$ cat src/rtl/alu_pkg.sv
// Shared definitions for the ALU and the two-port ALU share arbiter.
package alu_pkg;
  localparam int DATA_W = 32;
  localparam int OPC_W  = 3;

  localparam logic [OPC_W-1:0] ALU_ADD     = 3'b000;
  localparam logic [OPC_W-1:0] ALU_SUB     = 3'b001;
  localparam logic [OPC_W-1:0] ALU_AND     = 3'b010;
  localparam logic [OPC_W-1:0] ALU_OR      = 3'b011;
  localparam logic [OPC_W-1:0] ALU_SLTU    = 3'b100;
  localparam logic [OPC_W-1:0] ALU_SLT     = 3'b101;
  localparam logic [OPC_W-1:0] ALU_XOR     = 3'b110;
  localparam logic [OPC_W-1:0] ALU_ILLEGAL = 3'b111;

  // One response as it is loaded into a slot
  typedef struct packed {
    logic [DATA_W-1:0] result;
    logic              zero;
    logic              neg;
    logic              err;
  } alu_rsp_t;
endpackage

$ cat src/rtl/alu.sv
// Single-cycle 32-bit ALU (combinational, no carry/overflow output).
module alu
  import alu_pkg::*;
(
  input  logic [OPC_W-1:0]  opcode,
  input  logic [DATA_W-1:0] a,
  input  logic [DATA_W-1:0] b,
  output logic [DATA_W-1:0] result
);

  // Opcode decode; the illegal opcode yields zero here and is flagged by the caller
  always_comb begin
    result = '0;
    case (opcode)
      ALU_ADD:  result = a + b;
      ALU_SUB:  result = a - b;
      ALU_AND:  result = a & b;
      ALU_OR:   result = a | b;
      ALU_SLTU: result = {{(DATA_W-1){1'b0}}, (a < b)};
      ALU_SLT:  result = {{(DATA_W-1){1'b0}}, ($signed(a) < $signed(b))};
      ALU_XOR:  result = a ^ b;
      default:  result = '0;
    endcase
  end

endmodule

$ cat src/rtl/alu_rsp_slot.sv
// One-deep response holding register: load wins over drain, data holds on drain.
module alu_rsp_slot
  import alu_pkg::*;
(
  input  logic              clk,
  input  logic              rst_n,
  input  logic              load,
  input  logic [DATA_W-1:0] ld_result,
  input  logic              ld_zero,
  input  logic              ld_neg,
  input  logic              ld_err,
  input  logic              out_ready,
  output logic              out_valid,
  output logic [DATA_W-1:0] out_result,
  output logic              out_zero,
  output logic              out_neg,
  output logic              out_err
);

  logic              valid_q, valid_d;
  logic [DATA_W-1:0] result_q, result_d;
  logic              zero_q, zero_d;
  logic              neg_q, neg_d;
  logic              err_q, err_d;

  // Next-state: refill in the same cycle as a drain is allowed
  always_comb begin
    valid_d  = valid_q;
    result_d = result_q;
    zero_d   = zero_q;
    neg_d    = neg_q;
    err_d    = err_q;
    if (load) begin
      valid_d  = 1'b1;
      result_d = ld_result;
      zero_d   = ld_zero;
      neg_d    = ld_neg;
      err_d    = ld_err;
    end else if (out_ready && valid_q) begin
      valid_d  = 1'b0;
    end
  end

  // Slot registers
  always_ff @(posedge clk or negedge rst_n) begin
    if (!rst_n) begin
      valid_q  <= 1'b0;
      result_q <= '0;
      zero_q   <= 1'b0;
      neg_q    <= 1'b0;
      err_q    <= 1'b0;
    end else begin
      valid_q  <= valid_d;
      result_q <= result_d;
      zero_q   <= zero_d;
      neg_q    <= neg_d;
      err_q    <= err_d;
    end
  end

  assign out_valid  = valid_q;
  assign out_result = result_q;
  assign out_zero   = zero_q;
  assign out_neg    = neg_q;
  assign out_err    = err_q;

endmodule

$ cat src/rtl/alu_share_arbiter.sv
// Round-robin sharing of one ALU between execute (port 0) and addr/branch unit (port 1).
module alu_share_arbiter
  import alu_pkg::*;
#(
  parameter int DATA_W = 32,  // ALU is fixed at 32; no other value is legal
  parameter int OPC_W  = 3,
  parameter int CNT_W  = 16
) (
  input  logic              clk,
  input  logic              rst_n,
  input  logic              req0_valid,
  output logic              req0_ready,
  input  logic [OPC_W-1:0]  req0_opcode,
  input  logic [DATA_W-1:0] req0_a,
  input  logic [DATA_W-1:0] req0_b,
  input  logic              req1_valid,
  output logic              req1_ready,
  input  logic [OPC_W-1:0]  req1_opcode,
  input  logic [DATA_W-1:0] req1_a,
  input  logic [DATA_W-1:0] req1_b,
  output logic              rsp0_valid,
  input  logic              rsp0_ready,
  output logic [DATA_W-1:0] rsp0_result,
  output logic              rsp0_zero,
  output logic              rsp0_neg,
  output logic              rsp0_err,
  output logic              rsp1_valid,
  input  logic              rsp1_ready,
  output logic [DATA_W-1:0] rsp1_result,
  output logic              rsp1_zero,
  output logic              rsp1_neg,
  output logic              rsp1_err,
  output logic [CNT_W-1:0]  conflict_cnt
);

  logic              elig0, elig1;
  logic              grant0, grant1;
  logic              last_grant_q, last_grant_d;
  logic [CNT_W-1:0]  cnt_q, cnt_d;
  logic [OPC_W-1:0]  mux_opc;
  logic [DATA_W-1:0] mux_a, mux_b, alu_res;
  alu_rsp_t          rsp_new;

  // A full slot that is draining this cycle can accept a new result
  assign elig0 = req0_valid && (!rsp0_valid || rsp0_ready);
  assign elig1 = req1_valid && (!rsp1_valid || rsp1_ready);

  // Round-robin: on conflict, the port that did not win last time gets it
  always_comb begin
    grant0       = elig0 && (!elig1 || last_grant_q);
    grant1       = elig1 && (!elig0 || !last_grant_q);
    last_grant_d = last_grant_q;
    if (grant0)      last_grant_d = 1'b0;
    else if (grant1) last_grant_d = 1'b1;
    cnt_d = cnt_q;
    if (elig0 && elig1 && (cnt_q != {CNT_W{1'b1}})) cnt_d = cnt_q + 1'b1;
  end

  assign req0_ready = grant0;
  assign req1_ready = grant1;

  // Operand mux; port 0 is the default when nothing is granted
  always_comb begin
    mux_opc = grant1 ? req1_opcode : req0_opcode;
    mux_a   = grant1 ? req1_a      : req0_a;
    mux_b   = grant1 ? req1_b      : req0_b;
  end

  alu u_alu (
    .opcode (mux_opc),
    .a      (mux_a),
    .b      (mux_b),
    .result (alu_res)
  );

  // Response formation; illegal opcode overrides the ALU output
  always_comb begin
    rsp_new.err    = (mux_opc == ALU_ILLEGAL);
    rsp_new.result = rsp_new.err ? '0 : alu_res;
    rsp_new.zero   = (rsp_new.result == '0);
    rsp_new.neg    = rsp_new.result[DATA_W-1];
  end

  // Arbitration state and conflict counter
  always_ff @(posedge clk or negedge rst_n) begin
    if (!rst_n) begin
      last_grant_q <= 1'b1;
      cnt_q        <= '0;
    end else begin
      last_grant_q <= last_grant_d;
      cnt_q        <= cnt_d;
    end
  end

  assign conflict_cnt = cnt_q;

  alu_rsp_slot u_slot0 (
    .clk        (clk),
    .rst_n      (rst_n),
    .load       (grant0),
    .ld_result  (rsp_new.result),
    .ld_zero    (rsp_new.zero),
    .ld_neg     (rsp_new.neg),
    .ld_err     (rsp_new.err),
    .out_ready  (rsp0_ready),
    .out_valid  (rsp0_valid),
    .out_result (rsp0_result),
    .out_zero   (rsp0_zero),
    .out_neg    (rsp0_neg),
    .out_err    (rsp0_err)
  );

  alu_rsp_slot u_slot1 (
    .clk        (clk),
    .rst_n      (rst_n),
    .load       (grant1),
    .ld_result  (rsp_new.result),
    .ld_zero    (rsp_new.zero),
    .ld_neg     (rsp_new.neg),
    .ld_err     (rsp_new.err),
    .out_ready  (rsp1_ready),
    .out_valid  (rsp1_valid),
    .out_result (rsp1_result),
    .out_zero   (rsp1_zero),
    .out_neg    (rsp1_neg),
    .out_err    (rsp1_err)
  );

endmodule
$ cat config.mk
export PLATFORM = ihp-sg13g2
export DESIGN_NAME = alu_share_arbiter
export DESIGN_NICKNAME = d
export VERILOG_FILES = /design/src/rtl/alu_pkg.sv /design/src/rtl/alu.sv /design/src/rtl/alu_rsp_slot.sv /design/src/rtl/alu_share_arbiter.sv
export SDC_FILE = /design/constraint.sdc
export NUM_CORES = 1
export LEC_CHECK = 0
export ABC_AREA = 1
export BUFFER_PORTS_ARGS = -buffer_cell sg13g2_buf_4
export CORE_AREA = 20 20 170 173
export CTS_CLUSTER_SIZE = 4
export DETAILED_ROUTE_END_ITERATION = 8
export DIE_AREA = 0 0 190 193
export PLACE_DENSITY = 0.88
export SETUP_SLACK_MARGIN = 0.02
export SLEW_MARGIN = 30
export SYNTH_ARGS = -nofsm -noshare
export SYNTH_HDL_FRONTEND = slang
export SYNTH_SLANG_ARGS = --single-unit
$ cat constraint.sdc
create_clock -name clk -period 10.3 [get_ports clk]
set_input_delay 0.515 -clock clk [delete_from_list [all_inputs] [get_ports clk]]
set_output_delay 0.515 -clock clk [all_outputs]
set_load 0.005 [all_outputs]
==> summary.md, run 1 <==
| Metric | Value |
|---|---|
| Filler cell count | `1,012` |
| Hold_buf cts | `0` |
| Multi-input logic area | `7870 um^2` |
| CP Max Fanout | `8` |
| Pleak | `439 nW` |
| Design area | `17,300 um^2` |
| Avg WL per Cell | `26.0 um` |
| Die Width | `190 um` |
| DIE AREA | `36,700 um^2` |
| Detailed placement HPWL | `27,800 um` |
| Syn_nets | `1,165` |
| Distinct cells, synth | `34` |
| Setup TNS | `0 ns` |
| Max-cap violation count | `0` |
| Arrival time at the worst endpoint | `5.47 ns` |
| Final Max Tran Viols | `0` |
| Gpl congestion | `0.602` |
| Well Taps | `0` |
| Metal4 WL post-DR | `1440 um` |
| Placed Cells | `1,277` |
| Post-synthesis cell count | `1,025` |
| H-tree depth | `4` |
| Endpoints failing setup | `0` |
| CTS clk-pin slew, worst paths | `0.03 ns` |
| Drt first pass iters | `4` |
| Inserted Diodes | `0` |
| Core area | `22,100 um^2` |
| Io pins | `230` |
| CTS tree | `built` |
| Port bufs | `229` |
| RSZ-0062 raised after global routing | `false` |
| TritonCTS buffer count | `17` |
| Vias in the first global route | `7,638` |
| NumNets Final | `1,436` |
| Post-CTS sizing | `0` |
| Critical Path RT | `10.47 ns` |
| Chip height | `193 um` |
| PwrDens | `91.2 nW/um^2` |
| Post-synthesis cell area | `13,100 um^2` |
| Worst-Skew Late Latency | `0.30 ns` |
| DRC | `0` |
| Final hold vios | `0` |
| All-Layer GR Usage | `12.2%` |
| CP dominant cell by count | `buf_1` |
| Mapped Avg Cell Area | `12.8 um^2` |
| Initial antenna violation count | `0` |
| Most frequent cells in the layout | `buf_4, nand2_1, inv_1` |
| Yosys reg bits | `87` |
| Worst setup SP type | `input port` |
| Routed length on Metal2 | `18,500 um` |
| Finished Layout Cells | `1,303` |
| Commonest non-fill, non-tap cell in the layout | `buf_4` |
| Layout cell share with drive strength beyond 1 | `25.5%` |
| Tot Pwr | `1.57 mW` |
| Fin crit period | `5.30 ns` |
| Slew at the pin with the worst max-slew slack | `0.413 ns` |
| Worst path slowest cell | `buf_1` |
| Vias | `7,783` |
| DP Area | `16,500 um^2` |
| Initial drt markers | `493` |
| Status | `finished with violations` |
| Post-CTS Setup Bufs | `0` |
| Metal3 routed WL | `13,900 um` |
| Remaining antenna violation count after routing | `0` |
| Grt ovf | `0` |
| CP peak stage delay | `0.20 ns` |
| Peak VDD IR | `0.00109 V` |
| Synthesis Warnings | `1` |
| Routed WL | `33,900 um` |
| First-pass GRT wire length | `51,900 um` |
| Largest net degree at the start of global routing | `17` |
| Rows | `39` |
| Final period util | `51.4%` |
| Clock root buffer | `buf_8` |
| F_max | `0.189 GHz` |
| Worst Setup End Kind | `flop` |
| Hold Crit Class | `reg2reg` |
| Area Overhead vs Synth | `31.8%` |
| Final Skew | `0.0120 ns` |
| Worst rel slew slack | `83.5%` |
| Starting Density | `59.3%` |
| Pins over their fanout limit | `1` |
| Clock Path Buffers | `2` |
| Drt via density | `5.97` |
| Register area | `4260 um^2` |
| Sink Count | `87` |
| Failing checks | `fanout limit` |
| WS Path Type | `in2reg` |
| Post-synthesis sequential area ratio | `32.5%` |
-- cell type report --
cell class / instances / area share, %
clock buffers: 17 / 4.34
clock inverters: 9 / 0.284
inverters: 100 / 3.19
multi-input cells: 797 / 45.6
flip-flops and latches: 87 / 24.7
repair buffers: 293 / 21.9
-- worst max-delay path: cells and delay by family --
kind                   cells  cell delay [ns]
AND/OR/NAND/NOR           27             2.31
buffers and inverters     14             2.04
XOR/XNOR                   1             0.09
AO/OA/AOI/OAI              5             0.53
-- kinds of logic (layout without fill, tap and decap cells) --
logic type / count (synthesis) / in the layout / share of synthesized area, %
AO/OA/AOI/OAI: 190 / 190 / 14.6
XOR/XNOR: 21 / 21 / 2.33
multiplexers: 58 / 58 / 8.03
buffers and inverters: 141 / 419 / 7.40
flip-flops: 87 / 87 / 32.5
AND/OR/NAND/NOR: 528 / 528 / 35.1
-- metal layers --
| metal | up-vias | track usage (%) | part of all wire (%) |
|---|---|---|---|
| Metal1 | 4031 | - | - |
| Metal2 | 3513 | 32.4 | 55 |
| Metal3 | 237 | 18.0 | 41 |
| Metal4 | 2 | 0.273 | 4.3 |
| Metal5 | - | 0 | 0.0030 |
-- cells in the mapped netlist (all sizes together) --
cell / instances / area share [%]
and2: 1 / 0.069
nor2b: 9 / 0.65
or2: 2 / 0.14
nand2b: 106 / 7.4
or3: 1 / 0.097
nand4: 12 / 1.0
dfrbpq: 87 / 33
nor2: 93 / 5.3
nor3: 4 / 0.28
nand3: 77 / 5.3
and3: 2 / 0.19
a221oi: 24 / 2.7
xor2: 5 / 0.55
buf: 41 / 3.2
nand2: 210 / 14
inv: 100 / 4.2
xnor2: 16 / 1.8
a21o: 4 / 0.39
a21oi: 51 / 3.7
nor4: 3 / 0.25
or4: 2 / 0.22
a22oi: 11 / 0.91
o21ai: 100 / 6.9
nand3b: 6 / 0.58
mux2: 58 / 8.0
-- power by group --
group / internal, mW / switching, mW / total (mW)
Combinational: 0.285 / 0.269 / 0.555
Clock: 0.235 / 0.114 / 0.349
Sequential: 0.620 / 0.0506 / 0.671
Total: 1.14 / 0.434 / 1.57
-- state kept, by name, summed over array words and instances, names as in the netlist --
signal	cells
u_slot0.out_result	31
u_slot1.out_err	1
u_slot1.out_valid	1
u_slot1.out_neg	1
u_slot0.out_valid	1
u_slot1.out_zero	1
last_grant_q	1
conflict_cnt	16
u_slot1.out_result	31
u_slot0.out_zero	1
u_slot0.out_neg	1
u_slot0.out_err	1
-- metrics by stage --
stage	worst slack [ns]	hold WS (ns)	util (%)
after floorplan	5.82	0.271	-
after global placement	5.10	0.281	74.6
after detailed placement	4.83	0.286	74.6
after CTS	5.11	0.294	78.2
after global routing	4.47	0.307	78.2
final	5.00	0.291	78.2
-- path summary, 6_finish.rpt --
check	cells past startpoint	endpoint	startpoint	slack [ns]
hold / removal	1	conflict_cnt[2]$_DFFE_PN0P_	conflict_cnt[2]$_DFFE_PN0P_	0.29
max in group asynchronous	6	u_slot0.out_result[16]$_DFFE_PN0P_	rst_n	8.60
min in group asynchronous	1	conflict_cnt[1]$_DFFE_PN0P_	rst_n	0.40
setup reg to reg	45	u_slot0.out_zero$_DFFE_PN0P_	last_grant_q$_DFFE_PN1P_	5.10
hold reg to reg	1	conflict_cnt[2]$_DFFE_PN0P_	conflict_cnt[2]$_DFFE_PN0P_	0.29
setup / recovery	47	u_slot0.out_zero$_DFFE_PN0P_	rsp0_ready	5.00
No activity file was read; power rests on OpenSTA's default activity.
==> inputs of run 2 (changes only) <==
- ABC_AREA: 1 -> 0
- CORE_AREA: 20 20 170 173 -> 20 20 226 229
- DIE_AREA: 0 0 190 193 -> 0 0 246 249
- PLACE_DENSITY: 0.88 -> 0.79
- clock period: 10.3 -> 4.6 ns (I/O delays scaled with it)
==> run 2 against run 1 <==
Net effect:
- sequential power rose by 120%
- combinational power rose to 2.9 times the previous value
- critical path depth fell by 28
- critical endpoint unchanged
- clock power rose by 120%
- count of clock-buffer cells in the layout did not move
- the run still ends with fanout limit unresolved
- first-iteration DRC count rose by 120%
==> summary.md, run 2 <==
| Metric | Value |
|---|---|
| Most numerous cell in the Yosys netlist | `o21ai_1 (was nand2_1)` |
| Post-CTS Setup Bufs | `0 (unchanged)` |
| Endpoints failing setup | `0 (unchanged)` |
| Drt first pass iters | `5 (was 4)` |
| Drt via density | `6.86 (was 5.97)` |
| Pleak | `1190 nW (was 439 nW)` |
| Synthesis Warnings | `1 (unchanged)` |
| Sink Count | `87 (unchanged)` |
| Clock Path Buffers | `2 (unchanged)` |
| Syn_nets | `2,082 (was 1,165)` |
| Worst Setup End Kind | `flop (unchanged)` |
| Area Overhead vs Synth | `9.58% (was 31.8%)` |
| TritonCTS buffer count | `17 (unchanged)` |
| Io pins | `230 (unchanged)` |
| Remaining antenna violation count after routing | `0 (unchanged)` |
| DP Area | `24,300 um^2 (was 16,500 um^2)` |
| All-Layer GR Usage | `12.8% (was 12.2%)` |
| Commonest non-fill, non-tap cell in the layout | `buf_4 (unchanged)` |
| F_max | `0.264 GHz` |
| Post-CTS sizing | `0 (unchanged)` |
| Largest net degree at the start of global routing | `17 (unchanged)` |
| Layout Utilization | `60.0% (was 78.2%)` |
| Core area | `41,900 um^2 (was 22,100 um^2)` |
| Worst-Skew Late Latency | `0.30 ns (about the same)` |
| Clock root buffer | `buf_8 (unchanged)` |
| Final Skew | `0.0100 ns (was 0.0120 ns)` |
| Die Width | `246 um (was 190 um)` |
| WS Path Type | `reg2reg (was in2reg)` |
| Worst path bufs/invs | `4 (was 14)` |
| Layout cell share with drive strength beyond 1 | `13.4% (was 25.5%)` |
| Initial antenna violation count | `0 (unchanged)` |
| Slew at the pin with the worst max-slew slack | `0.481 ns (was 0.413 ns)` |
| Vias | `14,100 (was 7,783)` |
| Failing checks | `fanout limit (unchanged)` |
| Reg2reg start | `u_slot0.out_valid$_DFFE_PN0P_ (was last_grant_q$_DFFE_PN1P_)` |
| Vias in the first global route | `13,400 (was 7,638)` |
| Starting Density | `54.7% (was 59.3%)` |
| Top cell type's share of synthesized area | `18.6% (was 32.5%)` |
| Post-synthesis cell area | `22,900 um^2 (was 13,100 um^2)` |
| Max-cap violation count | `0 (unchanged)` |
| CP delay by family, top | `compound AO/OA/AOI/OAI gates (was simple AND/OR/NAND/NOR gates)` |
| First-pass GRT wire length | `93,100 um (was 51,900 um)` |
| NumNets Final | `2,191 (was 1,436)` |
| Final Max Tran Viols | `0 (unchanged)` |
| Rows | `54 (was 39)` |
| Top cells by area, synth | `dfrbpq_1, o21ai_1, mux2_1 (was dfrbpq_1, mux2_1, nand2_1)` |
| Leading area contributor after synthesis | `dfrbpq_1 (unchanged)` |
| Fin crit period | `3.79 ns` |
| Pins over their fanout limit | `1 (unchanged)` |
| CTS clk-pin slew, worst paths | `0.03 ns (about the same)` |
| Peak VDD IR | `0.00235 V (was 0.00109 V)` |
| Worst-path cell chain | `nand2b_2, nand2_2, o21ai_1, inv_8, buf_1, buf_1, buf_1, nor2_1, a21oi_2, a21oi_2, a221oi_1, or4_1, a22oi_1, o21ai_1, a221oi_1, mux2_1, a221oi_1, nand4_1, o21ai_1` |
| Detailed placement HPWL | `51,100 um (was 27,800 um)` |
| Arrival time at the worst endpoint | `3.95 ns (was 5.47 ns)` |
| Hold_buf cts | `0 (unchanged)` |
| Mapped Avg Cell Area | `11.8 um^2 (was 12.8 um^2)` |
| DIE AREA | `61,300 um^2 (was 36,700 um^2)` |
| CP Max Fanout | `8 (unchanged)` |
| Initial drt markers | `1,081 (was 493)` |
| Post-synthesis sequential area ratio | `18.6% (was 32.5%)` |
| Avg WL per Cell | `29.8 um (was 26.0 um)` |
| Hold Crit Class | `in2async (was reg2reg)` |
| Worst rel slew slack | `80.8% (was 83.5%)` |
| DRC | `0 (unchanged)` |
| Chip height | `249 um (was 193 um)` |
| Crit. Startpoint | `u_slot0.out_valid$_DFFE_PN0P_ (was rsp0_ready)` |
| Status | `finished with violations (unchanged)` |
| Most frequent cells in the layout | `buf_4, o21ai_1, nand2_1 (was buf_4, nand2_1, inv_1)` |
| Gpl congestion | `0.615 (was 0.602)` |
| Well Taps | `0 (unchanged)` |
| Final hold vios | `0 (unchanged)` |
| Worst setup SP type | `flop (was input port)` |
| Final period util | `82.4%` |
| Grt ovf | `0 (unchanged)` |
| CTS tree | `built (unchanged)` |
| Distinct cells, synth | `40 (was 34)` |
| CP peak stage delay | `0.35 ns (was 0.20 ns)` |
| Yosys reg bits | `87 (unchanged)` |
| Routed WL | `61,300 um (was 33,900 um)` |
| Inserted Diodes | `0 (unchanged)` |
| Port bufs | `229 (unchanged)` |
| Worst path slowest cell | `a221oi_1 (was buf_1)` |
| Design area | `25,100 um^2 (was 17,300 um^2)` |
| Critical Path RT | `4.76 ns (was 10.47 ns)` |
| PwrDens | `152 nW/um^2 (was 91.2 nW/um^2)` |
| Setup TNS | `0 ns (unchanged)` |
| Post-synthesis cell count | `1,942 (was 1,025)` |
| H-tree depth | `4 (unchanged)` |
| Ys flop type | `dfrbpq_1 (unchanged)` |
| RSZ-0062 raised after global routing | `false (unchanged)` |
| Top post-synthesis cells by count | `o21ai_1, nand2_1, buf_1, a21oi_1, nor2_1 (was nand2_1, nand2b_1, o21ai_1, inv_1, nor2_1)` |
## run 2: changes by cell type in the layout (fill, tap and decap cells not counted), moves of 68 or more
cell     before  now
nor3_1        4   81
buf_1        64  146
a21oi_1      46  150
nand2_2      70    2
o21ai_1     100  219
## run 2: worst register-to-register path, delay by kind of cell, from the launching register on
| family | cells | stage delay [ns] |
|---|---|---|
| multiplexers | 1 | 0.24 |
| buffers and inverters | 4 | 0.63 |
| AO/OA/AOI/OAI | 9 | 1.86 |
| flip-flops | 1 | 0.18 |
| AND/OR/NAND/NOR | 5 | 0.75 |
## run 2: per-layer routing
metal,part of all wire (%),wire length (um),global-route usage (%),vias to the layer above
Metal1,-,-,-,6904
Metal2,45,27500,29.8,6533
Metal3,48,29400,21.6,661
Metal4,6.9,4260,0.719,12
Metal5,0.18,110,0,-
## run 2: path summary, 6_finish.rpt
| kind | depth (start not counted) | slack (ns) | to |
|---|---|---|---|
| max | 19 | 0.81 | u_slot0.out_zero$_DFFE_PN0P_ |
| min reg2reg | 2 | 0.29 | u_slot0.out_result[14]$_DFFE_PN0P_ |
| max in group asynchronous | 5 | 3.51 | u_slot1.out_result[22]$_DFFE_PN0P_ |
| max reg2reg | 19 | 0.81 | u_slot0.out_zero$_DFFE_PN0P_ |
| min | 1 | 0.14 | u_slot1.out_result[3]$_DFFE_PN0P_ |
| min in group clk | 3 | 0.14 | u_slot1.out_err$_DFFE_PN0P_ |
## run 2: cell type report
cell class                 count  area [um^2]
multi-input combinational   1497        15300
inverter                      72          406
clock inverter                 9         49.0
timing repair buffer         376         4390
fill                        2380        16800
clock buffer                  17          749
sequential                    87         4260
## run 2: kinds of logic after synthesis
logic type | Yosys count | share of synthesized area [%]
simple gates | 839 | 32.8
compound gates | 486 | 21.2
buf+inv | 358 | 14.8
mux | 92 | 7.55
flops | 87 | 18.6
xor+xnor | 80 | 5.06
## run 2: report_power, final
group          internal (mW)  switching, mW
registers               1.34          0.115
clock network          0.526          0.238
logic                  0.725          0.882
## run 2: metrics by stage
step	setup slack, ns	hold slack [ns]	power (mW)	cells
floorplan	1.73	0.270	2.47	1942
CTS	0.875	0.130	3.81	2058
detailed placement	0.742	0.279	3.03	2032
global route	0.515	0.127	4.01	2058
finish	0.808	0.137	3.83	2058
global placement	0.900	0.275	2.99	2032
==> inputs of run 3 (changes only) <==
- ABC_AREA: 0 -> 1
- CORE_AREA: 20 20 226 229 -> 20 20 176 179
- DIE_AREA: 0 0 246 249 -> 0 0 196 199
- PLACE_DENSITY: 0.79 -> 0.82
- clock period: 4.6 -> 3.7 ns (I/O delays scaled with it)
==> run 3 against run 2 <==
Net effect:
- via count shrank 33%
- utilization grew 23 points
- die area shrank 36%
- critical endpoint is now u_slot1.out_zero$_DFFE_PN0P_
- largest power group unchanged
- non-clock buffer count grew 242
- design area shrank 21%
- register-to-register slack lost 1.5 ns
- clock skew grew 0.0048 ns
- final cell count shrank 21%
- global-route usage shrank 0.14 points
- the flow finishes with violations (fanout limit, setup timing)
- sequential cell count is the same
==> summary.md, run 3 (synthesized netlist as in run 1, its figures left out) <==
| Metric | Value |
|---|---|
| Peak VDD IR | `0.0101 V (was 0.00235 V)` |
| PwrDens | `238 nW/um^2 (was 152 nW/um^2)` |
| Max-cap violation count | `0 (unchanged)` |
| Routed WL | `39,300 um (was 61,300 um)` |
| Inserted Diodes | `0 (unchanged)` |
| Drt first pass iters | `5 (unchanged)` |
| Worst path bufs/invs | `6 (was 4)` |
| Worst rel slew slack | `85.6% (was 80.8%)` |
| Largest net degree at the start of global routing | `17 (unchanged)` |
| Rows | `41 (was 54)` |
| Endpoints failing setup | `22 (was 0)` |
| CTS tree | `built (unchanged)` |
| Io pins | `230 (unchanged)` |
| Vias in the first global route | `8,838 (was 13,400)` |
| Die Width | `196 um (was 246 um)` |
| Place WS | `-0.591 ns (was 0.742 ns)` |
| Detailed placement HPWL | `29,900 um (was 51,100 um)` |
| Worst Setup End Kind | `flop (unchanged)` |
| DIE AREA | `39,000 um^2 (was 61,300 um^2)` |
| Remaining antenna violation count after routing | `0 (unchanged)` |
| Vias | `9,399 (was 14,100)` |
| CTS clk-pin slew, worst paths | `0.03 ns (about the same)` |
| F_max | `0.226 GHz (was 0.264 GHz)` |
| Status | `finished with violations (unchanged)` |
| Starting Density | `54.3% (was 54.7%)` |
| Hold_buf cts | `0 (unchanged)` |
| Final Max Tran Viols | `0 (unchanged)` |
| Final Skew | `0.0148 ns (was 0.0100 ns)` |
| Pins over their fanout limit | `1 (unchanged)` |
| Hold Crit Class | `in2async (unchanged)` |
| Layout cell share with drive strength beyond 1 | `24.3% (was 13.4%)` |
| Clock Path Buffers | `2 (unchanged)` |
| Final period util | `120% (was 82.4%)` |
| First-pass GRT wire length | `58,300 um (was 93,100 um)` |
| Failing checks | `fanout limit, setup timing (was fanout limit)` |
| Grt ovf | `0 (unchanged)` |
| Fin crit period | `4.43 ns (was 3.79 ns)` |
| Initial antenna violation count | `0 (unchanged)` |
| Commonest non-fill, non-tap cell in the layout | `buf_1 (was buf_4)` |
| CP Max Fanout | `6 (was 8)` |
| Initial drt markers | `611 (was 1,081)` |
| Drt via density | `5.77 (was 6.86)` |
| CP delay by family, top | `simple AND/OR/NAND/NOR gates (was compound AO/OA/AOI/OAI gates)` |
| Well Taps | `0 (unchanged)` |
| Clock root buffer | `buf_8 (unchanged)` |
| Avg WL per Cell | `24.1 um (was 29.8 um)` |
| All-Layer GR Usage | `12.7% (was 12.8%)` |
| Core area | `24,100 um^2 (was 41,900 um^2)` |
| Worst-Skew Late Latency | `0.30 ns (about the same)` |
| DRC | `0 (unchanged)` |
| H-tree depth | `4 (unchanged)` |
| Final Hold Slack | `0.0872 ns (was 0.137 ns)` |
| Filler cell count | `981 (was 2,380)` |
| Worst setup SP type | `flop (unchanged)` |
| Pleak | `444 nW (was 1190 nW)` |
| Layout Utilization | `82.5% (was 60.0%)` |
| Final setup margin | `-0.732 ns (was 0.808 ns)` |
| Critical Path RT | `3.88 ns (was 4.76 ns)` |
| Slew at the pin with the worst max-slew slack | `0.360 ns (was 0.481 ns)` |
| Most frequent cells in the layout | `buf_1, buf_4, nand2_1 (was buf_4, o21ai_1, nand2_1)` |
| Sink Count | `87 (unchanged)` |
| Chip height | `199 um (was 249 um)` |
| Final hold vios | `0 (unchanged)` |
| Gpl congestion | `0.575 (was 0.615)` |
| NumNets Final | `1,761 (was 2,191)` |
| CP peak stage delay | `0.20 ns (was 0.35 ns)` |
| Arrival time at the worst endpoint | `4.61 ns (was 3.95 ns)` |
| Port bufs | `229 (unchanged)` |
| WS Path Type | `reg2reg (unchanged)` |
| Worst path slowest cell | `dfrbpq_2 (was a221oi_1)` |
| TritonCTS buffer count | `17 (unchanged)` |
| Tot Pwr | `4.72 mW (was 3.83 mW)` |
| Area Overhead vs Synth | `51.8% (was 9.58%)` |
| CP dominant cell by count | `nand2_2` |
| RSZ-0062 raised after global routing | `true (was false)` |
[run 3: what timing repair did]
action                                  4_1_cts  5_1_grt
setup buffers                                63       35
endpoints found under the setup margin       18       30
resized for setup                            26       19
pin swaps                                    31       28
[run 3: final cells by class]
cell class / instances / area, um^2 / area share, %
clock buffer: 17 / 749 / 3.77
clock inverter: 9 / 49.0 / 0.246
inverter: 100 / 577 / 2.90
timing repair buffer: 618 / 6230 / 31.3
sequential: 87 / 4270 / 21.5
multi-input combinational: 797 / 8010 / 40.3
[run 3: final timing paths]
| check | from | endpoint | slack (ns) | cells past startpoint |
|---|---|---|---|---|
| max reg2reg | last_grant_q$_DFFE_PN1P_ | u_slot1.out_zero$_DFFE_PN0P_ | -0.73 | 68 |
| max in group asynchronous | rst_n | u_slot0.out_result[16]$_DFFE_PN0P_ | 2.81 | 4 |
| min reg2reg | conflict_cnt[2]$_DFFE_PN0P_ | conflict_cnt[2]$_DFFE_PN0P_ | 0.30 | 1 |
| max | last_grant_q$_DFFE_PN1P_ | u_slot1.out_zero$_DFFE_PN0P_ | -0.73 | 68 |
| min in group clk | rsp1_ready | u_slot1.out_valid$_DFFE_PN0P_ | 0.18 | 4 |
| min | rst_n | conflict_cnt[12]$_DFFE_PN0P_ | 0.09 | 1 |
[run 3: worst register-to-register path: cells and delay by family, from the launching register on]
family	cells	stage delay, ns
flops	1	0.20
compound gates	1	0.11
simple gates	61	3.59
buf+inv	6	0.45
[run 3: through the flow]
stage                     instances  instance area [um^2]  TNS, ns
after floorplan                1025                 13200   -0.780
after global placement         1513                 18300    -3.61
after detailed placement       1513                 18300    -5.73
after CTS                      1602                 19600    -4.11
after global routing           1628                 19900   -18.27
final                          1628                 19900    -9.28
[run 3: per-layer routing]
metal / vias up / global-route usage [%] / routed length, um
Metal2: 4233 / 34.0 / 20800
Metal3: 481 / 18.0 / 15200
Metal1: 4683 / - / -
Metal4: 2 / 0.875 / 3280
Metal5: - / 0 / 8
[run 3: report_power, final]
group / switching (mW) / internal, mW
Sequential: 0.142 / 1.73
Clock: 0.314 / 0.654
Combinational: 0.888 / 0.998
Total: 1.34 / 3.38
